### config.mk
export PLATFORM = asap7
export DESIGN_NAME = fetch_queue
export DESIGN_NICKNAME = d
export VERILOG_FILES = /design/src/rtl/fetch_queue.sv
export SDC_FILE = /design/constraint.sdc
export NUM_CORES = 1
export LEC_CHECK = 0
export BUFFER_PORTS_ARGS = -buffer_cell BUFx4_ASAP7_75t_R
export CORE_ASPECT_RATIO = 1.75
export CORE_MARGIN = 1
export CORE_UTILIZATION = 39
export CORNER = BC
export CTS_BUF_LIST = BUFx4_ASAP7_75t_R BUFx8_ASAP7_75t_R BUFx16f_ASAP7_75t_R
export DETAILED_ROUTE_END_ITERATION = 10
export PLACE_DENSITY = 0.55
export SLEW_MARGIN = 40
export SYNTH_ARGS = -nofsm -noshare
export SYNTH_HDL_FRONTEND = slang
export SYNTH_SLANG_ARGS = --single-unit
### constraint.sdc
# times in ps, capacitances in fF
create_clock -name clk -period 546 [get_ports clk]
set_clock_uncertainty 10 [all_clocks]
set_input_delay 54.6 -clock clk [delete_from_list [all_inputs] [get_ports clk]]
set_output_delay 54.6 -clock clk [all_outputs]
set_load 1 [all_outputs]
### src/rtl/fetch_queue.sv
// Fetch front end: drives the icache lookup, selects the 32-bit instruction and queues {inst, pc} for decode.
// Hits appear at the queue head one cycle later; lookups stop while the queue is full or a fill is outstanding.
module fetch_queue #(
  parameter int              XLEN     = 32,
  parameter int              DEPTH    = 8,
  parameter logic [XLEN-1:0] RESET_PC = '0
) (
  input  logic                     clk,
  input  logic                     reset_n,
  input  logic                     Icache_valid_out,
  input  logic [63:0]              Icache_data_out,
  output logic [XLEN-1:0]          proc2Icache_addr,
  output logic                     read_valid,
  input  logic                     branch_taken,
  input  logic [XLEN-1:0]          branch_target,
  input  logic                     id_ready,
  output logic                     if_valid,
  output logic [31:0]              if_inst,
  output logic [XLEN-1:0]          if_pc,
  output logic [XLEN-1:0]          if_npc,
  output logic [$clog2(DEPTH):0]   fq_count
);

  localparam int PW = $clog2(DEPTH);
  localparam int CW = PW + 1;

  typedef struct packed {
    logic [31:0]     inst;
    logic [XLEN-1:0] pc;
  } entry_t;

  typedef enum logic {FETCH, WAIT_FILL} state_t;

  state_t          state;
  logic [XLEN-1:0] fetch_pc;
  logic [XLEN-1:0] redirect_pc;
  logic            pending_redirect;

  entry_t          mem [DEPTH];
  logic [PW-1:0]   head;
  logic [PW-1:0]   tail;
  logic [CW-1:0]   count;

  logic            full;
  logic            push;
  logic            pop;
  logic [31:0]     hit_inst;
  logic [XLEN-1:0] target;

  assign full     = (count == CW'(DEPTH));
  // Gated by reset_n so the lookup request drops the instant reset asserts.
  assign read_valid = reset_n && (state == FETCH) && !full && !branch_taken;
  assign push     = read_valid && Icache_valid_out;
  assign pop      = if_valid && id_ready && !branch_taken;
  assign target   = branch_target & ~XLEN'(3);
  assign hit_inst = fetch_pc[2] ? Icache_data_out[63:32] : Icache_data_out[31:0];

  assign proc2Icache_addr = fetch_pc;
  assign fq_count = count;
  assign if_valid = (count != '0);
  assign if_inst  = mem[head].inst;
  assign if_pc    = mem[head].pc;
  assign if_npc   = mem[head].pc + XLEN'(4);

  always_ff @(posedge clk or negedge reset_n) begin
    if (!reset_n) begin
      state            <= FETCH;
      fetch_pc         <= RESET_PC;
      redirect_pc      <= RESET_PC;
      pending_redirect <= 1'b0;
    end else begin
      case (state)
        FETCH: begin
          if (branch_taken) begin
            fetch_pc <= target;
          end else if (read_valid) begin
            if (Icache_valid_out) fetch_pc <= fetch_pc + XLEN'(4);
            else                  state    <= WAIT_FILL;
          end
        end
        WAIT_FILL: begin
          // The lookup address must stay put until the fill lands; redirects are deferred.
          if (Icache_valid_out) begin
            state            <= FETCH;
            pending_redirect <= 1'b0;
            if (branch_taken)          fetch_pc <= target;
            else if (pending_redirect) fetch_pc <= redirect_pc;
          end else if (branch_taken) begin
            redirect_pc      <= target;
            pending_redirect <= 1'b1;
          end
        end
        default: state <= FETCH;
      endcase
    end
  end

  always_ff @(posedge clk or negedge reset_n) begin
    if (!reset_n) begin
      head  <= '0;
      tail  <= '0;
      count <= '0;
    end else if (branch_taken) begin
      head  <= '0;
      tail  <= '0;
      count <= '0;
    end else begin
      if (push) tail <= tail + PW'(1);
      if (pop)  head <= head + PW'(1);
      if (push && !pop)      count <= count + CW'(1);
      else if (pop && !push) count <= count - CW'(1);
    end
  end

  always_ff @(posedge clk) begin
    if (push) mem[tail] <= '{inst: hit_inst, pc: fetch_pc};
  end

endmodule

* After elaboration in Yosys (flattened, before gate mapping)
Memory sizes are Yosys's and may differ from the RTL's. Cells that the tools add are included.
Word-level totals: register bits after elaboration 74, memory bits (writable) 512, bits of input ports 101, output and inout bits 134, logic and storage cells 64, memories kept 1
Cells by class: add/sub/neg operators 6, eq/ne operators 5, mux-type cells 23, bitwise gates (word level) 2, reduce and logical (&&, ||, !) cells 20
Memories:
- mem | words 8, bits a word 64, read ports 1, clocked after Yosys merged registers in 0, wr ports 1, line 39 | entry_t mem [DEPTH];
Operator list (number):
- 2-to-1 mux 32 bit | 7
- adder 32 x 3 -> 32 bit (second input constant) | 2
- case mux 32 bit (2 select lines) | 1
- 2-to-1 mux 3 bit | 4
- 2-to-1 mux 4 bit | 3
- logical AND 1 bit | 8
- 2-to-1 mux 1 bit | 7
- adder 3 x 1 -> 3 bit (second input constant) | 2
- != test 3 bit (second input constant) | 2
- nonzero test 2 bit | 3
- adder 4 x 1 -> 4 bit (second input constant) | 1
- == test 4 bit (second input constant) | 1
- logical NOT 1 bit | 4
- AND reduction 4 bit | 1
- nonzero test 4 bit | 1
- subtractor 4 x 1 -> 4 bit (second input constant) | 1
- != test 3 x 2 -> 1 bit (second input constant) | 1
- AND reduction 3 bit | 1
- nonzero test 3 bit | 1
- != test 2 bit (second input constant) | 1
- inverter 1 bit | 2
- case mux 1 bit (2 select lines) | 1
- AND reduction 2 bit | 1

* Depth between registers and ports, before layout
Gate-level depths: netlist (run 1).
depth after elaboration 10, depth in mapped cells 13, mapped depth without buffers 8

* Worst setup path before layout (run 1)
No wires, ideal clock.
kind reg2out, start register head[0], end output if_npc[22], arrival time 315.6 ps, data required time 481.4 ps, path slack 165.8 ps, stages on the path, launching flop included 14, buffers on the path 5, cells stage by stage DFFASRHQNx1 BUFx3 INVx1 BUFx3 BUFx3 AO21x1 OAI22x1 AO221x1 BUFx2 AND3x1 AND4x1 BUFx3 AND3x1 XOR2x2
Between the ends: word-level cells in the longest chain between the ends 2
Ends and longest elaborated chain:
- from (decl) | line 40 | logic [PW-1:0] head;
- from (signal assigned) | line 109 | if (pop) head <= head + PW'(1);
- memory read (8 x 64 bit)
- via if_pc[8] | line 19 | output logic [XLEN-1:0] if_pc,
- adder 32 x 3 -> 32 bit | line 63 | assign if_npc = mem[head].pc + XLEN'(4);
- to (decl) | line 20 | output logic [XLEN-1:0] if_npc,
The timed path passes the listed nets, and every way through them passes these cells.

* Final worst setup path (run 1)
start register head[0], end output if_npc[31]
Between the ends: word-level cells in the longest chain between the ends 2
Ends and longest elaborated chain (line):
- memory read (8 x 64 bit)
- adder 32 x 3 -> 32 bit | 63
No other way between the ends.

==> results of run 1 <==
[stage by stage]
step                cells  setup slack (ps)
floorplan            3307               166
global placement     3614              77.4
detailed placement   3618              75.4
CTS                  3730              19.2
global route         3730              7.18
finish               3730              14.6
[worst max path at each step]
stage,end,slack [ps],depth (start not counted)
5_1_grt,if_npc[27],7,8
4_1_cts,if_npc[27],19,10
3_5_place_dp,if_npc[29],75,8
2_1_floorplan,if_npc[22],166,13
3_3_place_gp,if_npc[27],77,8
6_report,if_npc[31],15,10
[synth_stat cells (4+ instances only)]
library cell  number  area share
DFFASRHQNx1       72       0.067
OAI22x1           12      0.0043
AOI21x1           23      0.0066
AO221x1            8      0.0029
OA211x2          198       0.057
AND3x1            24      0.0051
BUFx2            282       0.050
NAND2x1          644        0.14
XNOR2x2           17      0.0067
AOI22x1            7      0.0025
AND2x2            75       0.016
OAI21x1           15      0.0043
OR3x1             90       0.019
AND5x1             5      0.0014
OA21x2           553        0.14
NOR2x1            74       0.016
BUFx3              5      0.0011
XOR2x2            15      0.0059
OA22x2             4      0.0014
AND4x1            12      0.0030
OR2x2             83       0.018
INVx1            294       0.031
AO21x1           172       0.037
OR4x1             33      0.0082
DFFHQNx1         496        0.35
[where the power goes]
group / leakage [nW] / total [mW] / switching [mW] / internal, mW
combinational: 219 / 2.17 / 0.978 / 1.19
clock: 12.1 / 1.17 / 0.583 / 0.590
sequential: 75.6 / 1.98 / 0.158 / 1.83
total: 307 / 5.32 / 1.72 / 3.60
[worst min-delay path, delay by kind of cell]
family	cells	cell delay [ps]
buffers and inverters	2	29
AOI/OAI and AO/OA	1	15
[sequential cells by signal (all words and copies together) (netlist names)]
name / cells
tail: 3
proc2Icache_addr: 30
pending_redirect: 1
mem: 496
head: 3
state: 1
redirect_pc: 30
fq_count: 4
[final cells by class]
class	instances	area share
multi-input cells	2076	0.453
well taps	316	0.0206
clock buffers	36	0.0247
tie cells	78	0.00764
repair buffers	346	0.0768
flip-flops and latches	568	0.385
inverters	294	0.0289
clock inverters	16	0.00291
[per-layer routing]
layer	up-vias	track usage	wire, µm
M5	0	0.0148	196
M1	10800	-	-
M7	-	0	0
M6	0	0	0
M4	176	0.0166	627
M2	16000	0.198	3550
M3	1239	0.237	5520
[cell families after synthesis]
family | Yosys count
compound gates | 999
xor+xnor | 32
buf+inv | 585
flops | 568
other cells | 2
simple gates | 1045
[what timing repair did]
item                       in CTS  in global routing
setup endpoints to repair       2                  0
hold endpoints to repair       64                  0
resized for setup               1                  0
setup buffers                   0                  0
hold buffers                   60                  0
==> results.md, run 1 <==
- Critical Path Sink Type: output port
- Cell family with most CP delay: simple AND/OR/NAND/NOR gates
- Clk Tree Root Cell: BUFx16f
- Post-synth cell types: 35
- Commonest non-fill, non-tap cell in the layout: NAND2x1
- Worst flop-to-flop path startpoint: state$_DFF_PN0_
- Layout area overhead: 9.26%
- DRT iter0 DRCs: 520
- Die width: 26.5 µm
- Hold Path Sink: redirect_pc[30]$_DFFE_PN0P_
- Global-route total usage across every layer: 0.0976
- Seq/Total Area, Yosys: 0.421
- Final net count: around 3500
- DR vias: approximately 28000
- # H-tree levels: 1
- Share of cells above drive strength 1: 0.396
- Top Ports: 235
- 1st-pass router iterations: 4
- Yosys reg bits: about 570
- XOR/XNOR Fraction of Synth Area: 0.0126
- CP Launch Type: flop
- Clock-pin transition on the worst setup and hold timing paths: around 15 ps
- Cells after Synth: roughly 3200
- CTS tree: built
- Synth Area per Inst: roughly 0.13 µm²
- Worst hold-check path type: in2reg
- CP max-delay cell: AND5x1
- Mapped Area: 409 µm²
- CTS sink cnt: between 500 and 600
- Worst Hold Launch: branch_target[30]
- RSZ-0062 raised after global routing: false
- Slew Limit Fails: 0
- Worst r2r path cells: 8
- Multi-input gate area: between 200 and 250 µm²
- Min Hold Slack: 10.7 ps
- Worst endpoint data arrival time: ~470 ps
- Worst-case clock buffer depth: 3
- DRC errors left: 0
- Post-synthesis compound-gate area fraction: 0.256
- Routed WL: between 9000 and 10000 µm
- Crit path cell chain: INVx3 -> BUFx6f -> NAND2x1 -> OA211x2 -> OR4x1 -> AND5x1 -> AND5x1 -> AND3x1 -> XOR2x2 -> BUFx4
- Reg area: ~170 µm²
- First-pass GRT wire length: about 15000 µm
- Post-route ant nets: 0
- Crit path kind: reg2out
- Detailed placement HPWL: around 6500 µm
- Required time worst endpoint: approximately 480 ps
- Ratio of final minimum period to clock period: 0.973
- FF-to-FF setup slack: 137 ps
- Area post-placement: ~430 µm²
- Post-layout util: 0.429
- Drt via density: 7.57
- Slew headroom: 0.331
- Async SR Flop Fraction: 0.127
- Cell Rows: between 150 and 200
- Slew @ Worst Pin: 214 ps
- Critical Path Source: head[0]$_DFFE_PN0P_
- Post-route cell area: 446 µm²
- Final Hold Violating Endpoints: 0
- Gr ovfl total: 0
- Initial Utilization: 0.392
- Post-DR wirelength/cell: 2.65 µm
- Max VDD drop: 0.00354 V
- Die area: 1190 µm²
- Worst path most repeated cell: AND5x1
- Core area: ~1000 µm²
- Hold Crit Depth: 3
- Total CTS buffers: 28
- Worst-path fanout max: between 50 and 60
- Largest stage delay, worst path: around 52 ps
- Clock period minus worst slack: between 500 and 600 ps
- RD Place Congestion: around 0.56
- Most frequent cells in the layout: 644 x NAND2x1, 553 x OA21x2, 496 x DFFHQNx1
- Diode count: 0
- Skew-Pair Late Insertion Delay: 67 ps
- Bufs and invs on worst path: 3
- Buffers on Ports: ~230
- Pleak: 307 nW
- Synth Flop Type: DFFHQNx1
- Status: completed
- R2R Path End: mem[3][24]$_DFFE_PP_
- Setup TNS Final: 0 ps
- Adder-Cell Fraction of Synth Area: 0
- Ys Warns: 1
- Vias in the first global route: about 26000
- Pin count of the biggest net entering global routing: 80
- Combinational family with the most area after synthesis: compound AO/OA/AOI/OAI gates
- Die height: about 45 µm
- Fill cells: between 5000 and 6000
- Max-cap check violation count: 0
- Final setup fails: 0
- Simple-Gate Fraction of Synth Area: 0.226
- Pwr dens: 11900 nW/µm²
- Max Freq: between 1500 and 2000 MHz
- Pwr Total: between 5 and 6 mW
(Power assumes the default switching activity.)
==> run 2, diff against run 1 <==
==> constraint.sdc (replaced) <==
# times in ps, capacitances in fF
create_clock -name clk -period 546 [get_ports clk]
set_clock_uncertainty 10 [all_clocks]
set_input_delay 54.6 -clock clk [delete_from_list [all_inputs] [get_ports clk]]
set_output_delay 54.6 -clock clk [all_outputs]
set_load 10 [all_outputs]
==> results.md, run 2 (synthesis results as in run 1) <==
- Die area: 1190 µm² (unchanged)
- Post-route ant nets: 0 (unchanged)
- First-pass GRT wire length: 14700 µm (-0.10%)
- CP Launch Type: flop
- Most frequent cells in the layout: 644 x NAND2x1, 553 x OA21x2, 496 x DFFHQNx1
- Clock period minus worst slack: 541 ps (+10.1 ps)
- 1st-pass router iterations: 4 (unchanged)
- Detailed placement HPWL: 6470 µm (-0.13%)
- Diode count: 0 (unchanged)
- # H-tree levels: 1 (unchanged)
- Top Ports: 235 (unchanged)
- Final setup fails: 0 (unchanged)
- Clk Tree Root Cell: BUFx16f
- Gr ovfl total: 0 (unchanged)
- Max FFs per register: 496 (unchanged)
- Min Hold Slack: 9.89 ps (-0.767 ps)
- Setup TNS Final: 0 ps (unchanged)
- Pwr Total: 6.07 mW (+14%)
- Post-route cell area: 448 µm² (+0.46%)
- Die width: 26.5 µm (unchanged)
- Layout area overhead: 9.76%
- Share of cells above drive strength 1: 0.396 (+0.000707)
- Initial Utilization: 0.392 (unchanged)
- Slew @ Worst Pin: 195 ps (-19.5 ps)
- Worst-case clock buffer depth: 3 (unchanged)
- Pleak: 310 nW (+0.89%)
- Fill cells: 5071 (-0.80%)
- Crit path kind: reg2out
- Slew headroom: 0.392 (+0.0610)
- Max VDD drop: 0.00427 V (+21%)
- Die height: 44.8 µm (unchanged)
- Slew Limit Fails: 0 (unchanged)
- Cell Rows: 158 (unchanged)
- Status: completed
- Final net count: 3497 (+0.11%)
- Ratio of final minimum period to clock period: 0.992 (+0.0185)
- DRC errors left: 0 (unchanged)
- Drt via density: 7.55 (-0.25%)
- DR vias: 28200 (-0.15%)
- Largest stage delay, worst path: 54 ps (+2 ps)
- FF-to-FF setup slack: 143 ps (+6 ps)
- CP max-delay cell: DFFASRHQNx1
- WL M4: 534 µm (-15%)
- Skew-Pair Late Insertion Delay: 69 ps (+2 ps)
- CTS tree: built
- Post-DR wirelength/cell: 2.64 µm (-0.46%)
- M3 routed WL: 5460 µm (-1.2%)
- Required time worst endpoint: 481 ps (about the same)
- Max Freq: 1850 MHz (-1.9%)
- Clock-pin transition on the worst setup and hold timing paths: 18 ps (+2 ps)
- Total CTS buffers: 28 (unchanged)
- Crit path cell chain: BUFx6f -> BUFx6f -> NAND2x1 -> OA211x2 -> OR4x1 -> AND5x1 -> AND5x1 -> AND3x1 -> XOR2x2 -> BUFx4
- RD Place Congestion: 0.558 (+0.50%)
- RSZ-0062 raised after global routing: false
- Buffers on Ports: 226 (unchanged)
- Final Hold Violating Endpoints: 0 (unchanged)
- Pin count of the biggest net entering global routing: 120 (+50%)
- Global-route total usage across every layer: 0.0972 (-0.000390)
- Worst-path fanout max: 80 (+57%)
- Bufs and invs on worst path: 3 (unchanged)
- Routed WL: 9860 µm (-0.35%)
- Worst endpoint data arrival time: 477 ps (+10 ps)
- Biggest register: mem
- Commonest non-fill, non-tap cell in the layout: NAND2x1
- DRT iter0 DRCs: 413 (-21%)
- Vias in the first global route: 26400 (-0.45%)
- Pwr dens: 13500 nW/µm² (+14%)
- CTS sink cnt: 568 (unchanged)
- Routed length on M2: 3690 µm (+4.0%)
- Critical Path Sink Type: output port
- Area post-placement: 430 µm² (about the same)
- Final Non-Filler Cells: 3734 (+0.11%)
- Inst Count DP: 3617 (-0.028%)
- Worst hold-check path type: in2reg
- Cell family with most CP delay: simple AND/OR/NAND/NOR gates
- Max-cap check violation count: 0 (unchanged)
- Max Used Layer: M5
- Core area: 1040 µm² (unchanged)
-- run 2: cell types whose count changed in the layout (fill, tap and decap cells not counted), moves of 2 or more --
cell / previous run / this run
INVx3: 8 / 4
INVx4: 0 / 2
BUFx2: 60 / 58
INVx2: 4 / 0
CKINVDCx5p33: 0 / 2
BUFx16f: 35 / 38
INVx6: 0 / 2
-- run 2: area by class of cell --
cell class | instances | area, µm² | share of cell area
clock inverter | 15 | 1.91 | 0.00426
clock buffer | 37 | 11.4 | 0.0253
tie | 78 | 3.41 | 0.00761
sequential | 568 | 172 | 0.383
multi-input combinational | 2076 | 202 | 0.451
tap | 316 | 9.21 | 0.0205
timing repair buffer | 350 | 35.4 | 0.0788
inverter | 294 | 12.9 | 0.0288
-- run 2: path summary, 6_finish.rpt --
kind	to	startpoint	depth (start not counted)
worst max-delay path	if_npc[31]	head[0]$_DFFE_PN0P_	10
min in group asynchronous	redirect_pc[11]$_DFFE_PN0P_	reset_n	3
worst max register to register	proc2Icache_addr[31]$_DFFE_PN0P_	proc2Icache_addr[3]$_DFFE_PN0P_	8
worst min register to register	pending_redirect$_DFFE_PN0P_	pending_redirect$_DFFE_PN0P_	1
max in group asynchronous	proc2Icache_addr[10]$_DFFE_PN0P_	reset_n	3
worst min-delay path	redirect_pc[15]$_DFFE_PN0P_	branch_target[15]	3
-- run 2: metrics by stage --
step	setup slack (ps)	util
3_5_place_dp	53.2	0.413
4_1_cts	1.74	0.429
3_3_place_gp	58.6	0.412
2_1_floorplan	125	-
5_1_grt	0.656	0.431
6_report	4.52	0.431
-- run 2: tightest hold or removal path, cell delays in order --
cell	delay [ps]
BUFx2	11
BUFx4	18
AO21x1	15
-- run 2: timing repair --
item	4_1_cts	5_1_grt
resized for setup	2	1
endpoints found under the hold margin	64	0
pin swaps	0	1
hold buffers	58	0
setup endpoints to repair	10	7
setup buffers	0	4
-- run 2: power by group --
group	internal, mW	switching (mW)
Sequential	1.83	0.156
Clock	0.611	0.599
Combinational	1.20	1.68
Total	3.64	2.44
-- run 2: per-layer routing --
metal	vias to the layer above	global-route usage
M7	-	0
M6	0	0
M5	0	0.0136
M4	159	0.0141
M3	1154	0.233
M2	16000	0.204
M1	10900	-
==> run 3, diff against run 2 <==
--- a/config.mk
+++ b/config.mk
@@ -5,14 +5,14 @@
 export SDC_FILE = /design/constraint.sdc
 export NUM_CORES = 1
 export LEC_CHECK = 0
-export BUFFER_PORTS_ARGS = -buffer_cell BUFx4_ASAP7_75t_R
 export CORE_ASPECT_RATIO = 1.75
 export CORE_MARGIN = 1
 export CORE_UTILIZATION = 39
 export CORNER = BC
 export CTS_BUF_LIST = BUFx4_ASAP7_75t_R BUFx8_ASAP7_75t_R BUFx16f_ASAP7_75t_R
 export DETAILED_ROUTE_END_ITERATION = 10
-export PLACE_DENSITY = 0.55
+export DONT_BUFFER_PORTS = 1
+export PLACE_DENSITY = 0.53
 export SLEW_MARGIN = 40
 export SYNTH_ARGS = -nofsm -noshare
 export SYNTH_HDL_FRONTEND = slang
==> results.md, run 3 (synthesis results as in run 1) <==
- DP Worst Slack: 66.4 ps (+13.2 ps)
- Slew @ Worst Pin: 189 ps (-5.17 ps)
- Cell Rows: 158 (unchanged)
- Final Hold Violating Endpoints: 0 (unchanged)
- Total CTS buffers: 28 (unchanged)
- Largest stage delay, worst path: 54 ps (about the same)
- Buffers on Ports: 0 (-100%)
- Post-route ant nets: 0 (unchanged)
- Die height: 44.8 µm (unchanged)
- Diode count: 0 (unchanged)
- CTS tree: built
- M3 routed WL: 5600 µm (+2.5%)
- DRC errors left: 0 (unchanged)
- Multi-input gate area: 202 µm² (unchanged)
- Worst hold-check path type: in2reg
- 1st-pass router iterations: 5 (+1)
- Layout area overhead: 6.03%
- R2R Path End: mem[6][32]$_DFFE_PP_
- Drt via density: 7.71 (+2.1%)
- Max Freq: 1870 MHz (+0.99%)
- Gr ovfl total: 0 (unchanged)
- Reg area: 172 µm² (unchanged)
- Slew headroom: 0.408 (+0.0162)
- Biggest register: mem
- Clk Tree Root Cell: BUFx16f
- CP Launch Type: flop
- CP max-delay cell: BUFx4f
- Final setup fails: 0 (unchanged)
- Final net count: 3356 (-4.0%)
- Hold Crit Depth: 2 (-1)
- Pleak: 299 nW (-3.4%)
- Crit path cell chain: BUFx6f -> BUFx4f -> NAND2x1 -> OA211x2 -> OR4x1 -> AND4x1 -> AND5x1 -> AND3x1 -> XOR2x2
- Vias in the first global route: 25400 (-3.5%)
- Ratio of final minimum period to clock period: 0.982 (-0.00975)
- Fill cells: 5007 (-1.3%)
- RSZ-0062 raised after global routing: false
- Slew Limit Fails: 0 (unchanged)
- Clock-pin transition on the worst setup and hold timing paths: 17 ps (about the same)
- Crit path kind: reg2out
- Commonest non-fill, non-tap cell in the layout: NAND2x1
- Routed length on M2: 3530 µm (-4.3%)
- Die width: 26.5 µm (unchanged)
- Worst Hold Launch: Icache_data_out[53]
- Status: completed
- Skew-Pair Late Insertion Delay: 67 ps (-2 ps)
- Max VDD drop: 0.00491 V (+15%)
- Post-DR wirelength/cell: 2.80 µm (+6.2%)
- Top Ports: 235 (unchanged)
- First-pass GRT wire length: 14800 µm (+0.29%)
- Max-cap check violation count: 0 (unchanged)
- DR vias: 27700 (-1.7%)
- Max FFs per register: 496 (unchanged)
- RD Place Congestion: 0.559 (about the same)
- Required time worst endpoint: 481 ps (about the same)
- WL M4: 693 µm (+30%)
- Clock period minus worst slack: 536 ps (-5.32 ps)
- Most frequent cells in the layout: 644 x NAND2x1, 553 x OA21x2, 496 x DFFHQNx1
- Worst endpoint data arrival time: 472 ps (-5 ps)
- FF-to-FF setup slack: 127 ps (-16 ps)
- Routed WL: 10100 µm (+2.2%)
- Critical Path Sink Type: output port
- Pwr dens: 13300 nW/µm² (-1.8%)
- Setup WS post-layout: 9.84 ps (+5.32 ps)
- Worst-case clock buffer depth: 3 (unchanged)
- # H-tree levels: 1 (unchanged)
- Hold Path Sink: mem[7][53]$_DFFE_PP_
- Setup TNS Final: 0 ps (unchanged)
- DRT iter0 DRCs: 498 (+21%)
- Die area: 1190 µm² (unchanged)
- Core area: 1040 µm² (unchanged)
- Worst-path fanout max: 79 (-1.3%)
- Worst flop-to-flop path startpoint: state$_DFF_PN0_
- Detailed placement HPWL: 6420 µm (-0.77%)
- Share of cells above drive strength 1: 0.371 (-0.0257)
- CTS sink cnt: 568 (unchanged)
- Min Hold Slack: 8.89 ps (-1.00 ps)
- Post-route cell area: 433 µm² (-3.4%)
- Initial Utilization: 0.392 (unchanged)
- Global-route total usage across every layer: 0.0990 (+0.00180)
- Worst r2r path cells: 10 (+2)
- Area post-placement: 409 µm² (-4.7%)
- Pin count of the biggest net entering global routing: 122 (+1.7%)
run 3: cell count changes in the layout (fill, tap and decap cells not counted), sizes merged:
cell,delta
BUF,-140
CKINVDC,-1
run 3: critical path, delay by kind of cell (launching register included):
kind	cells	cell delay, ps
and+or+nand+nor	5	159
DFF	1	52
AOI/OAI and AO/OA	1	21
buffers and inverters	2	87
xor gates and xnor gates	1	39
run 3: how the worst max path moves through the flow:
stage / from / end / slack [ps]
final: head[0]$_DFFE_PN0P_ / if_npc[31] / 10
after global routing: head[0]$_DFFE_PN0P_ / if_inst[6] / 1
after CTS: head[0]$_DFFE_PN0P_ / if_npc[31] / 8
after detailed placement: head[0]$_DFFE_PN0P_ / if_npc[27] / 66
after global placement: head[0]$_DFFE_PN0P_ / if_npc[27] / 66
after floorplan: head[0]$_DFFE_PN0P_ / if_npc[22] / 125
run 3: power breakdown:
| group | switching [mW] | total [mW] | internal [mW] |
|---|---|---|---|
| registers | 0.163 | 1.99 | 1.83 |
| logic | 1.64 | 2.61 | 0.966 |
| clock network | 0.581 | 1.16 | 0.583 |
run 3: timing repair:
item / 4_1_cts / 5_1_grt
pin swaps: 0 / 1
hold buffers: 112 / 0
setup buffers: 0 / 5
endpoints found under the hold margin: 156 / 0
endpoints found under the setup margin: 10 / 9
run 3: cell type report:
type,instances,share of cell area
tap,316,0.0213
clock buffer,38,0.0254
timing repair buffer,209,0.0486
clock inverter,14,0.00300
inverter,294,0.0298
tie,78,0.00788
sequential,568,0.397
multi-input combinational,2076,0.467
run 3: stage by stage:
stage	utilization	std cells	total power, mW
2_1_floorplan	-	3307	4.37
4_1_cts	0.413	3579	5.78
3_3_place_gp	0.391	3406	4.58
6_report	0.416	3593	5.76
3_5_place_dp	0.393	3415	4.60
5_1_grt	0.416	3593	5.92
run 3: metal layers:
layer  global-route usage  vias up  share of wire
M1                      -    10600              -
M2                  0.198    15800           0.35
M3                  0.238     1203           0.56
M4                 0.0201      169          0.069
M5                 0.0175        0          0.025
M6                      0        0              0
M7                      0        -              0
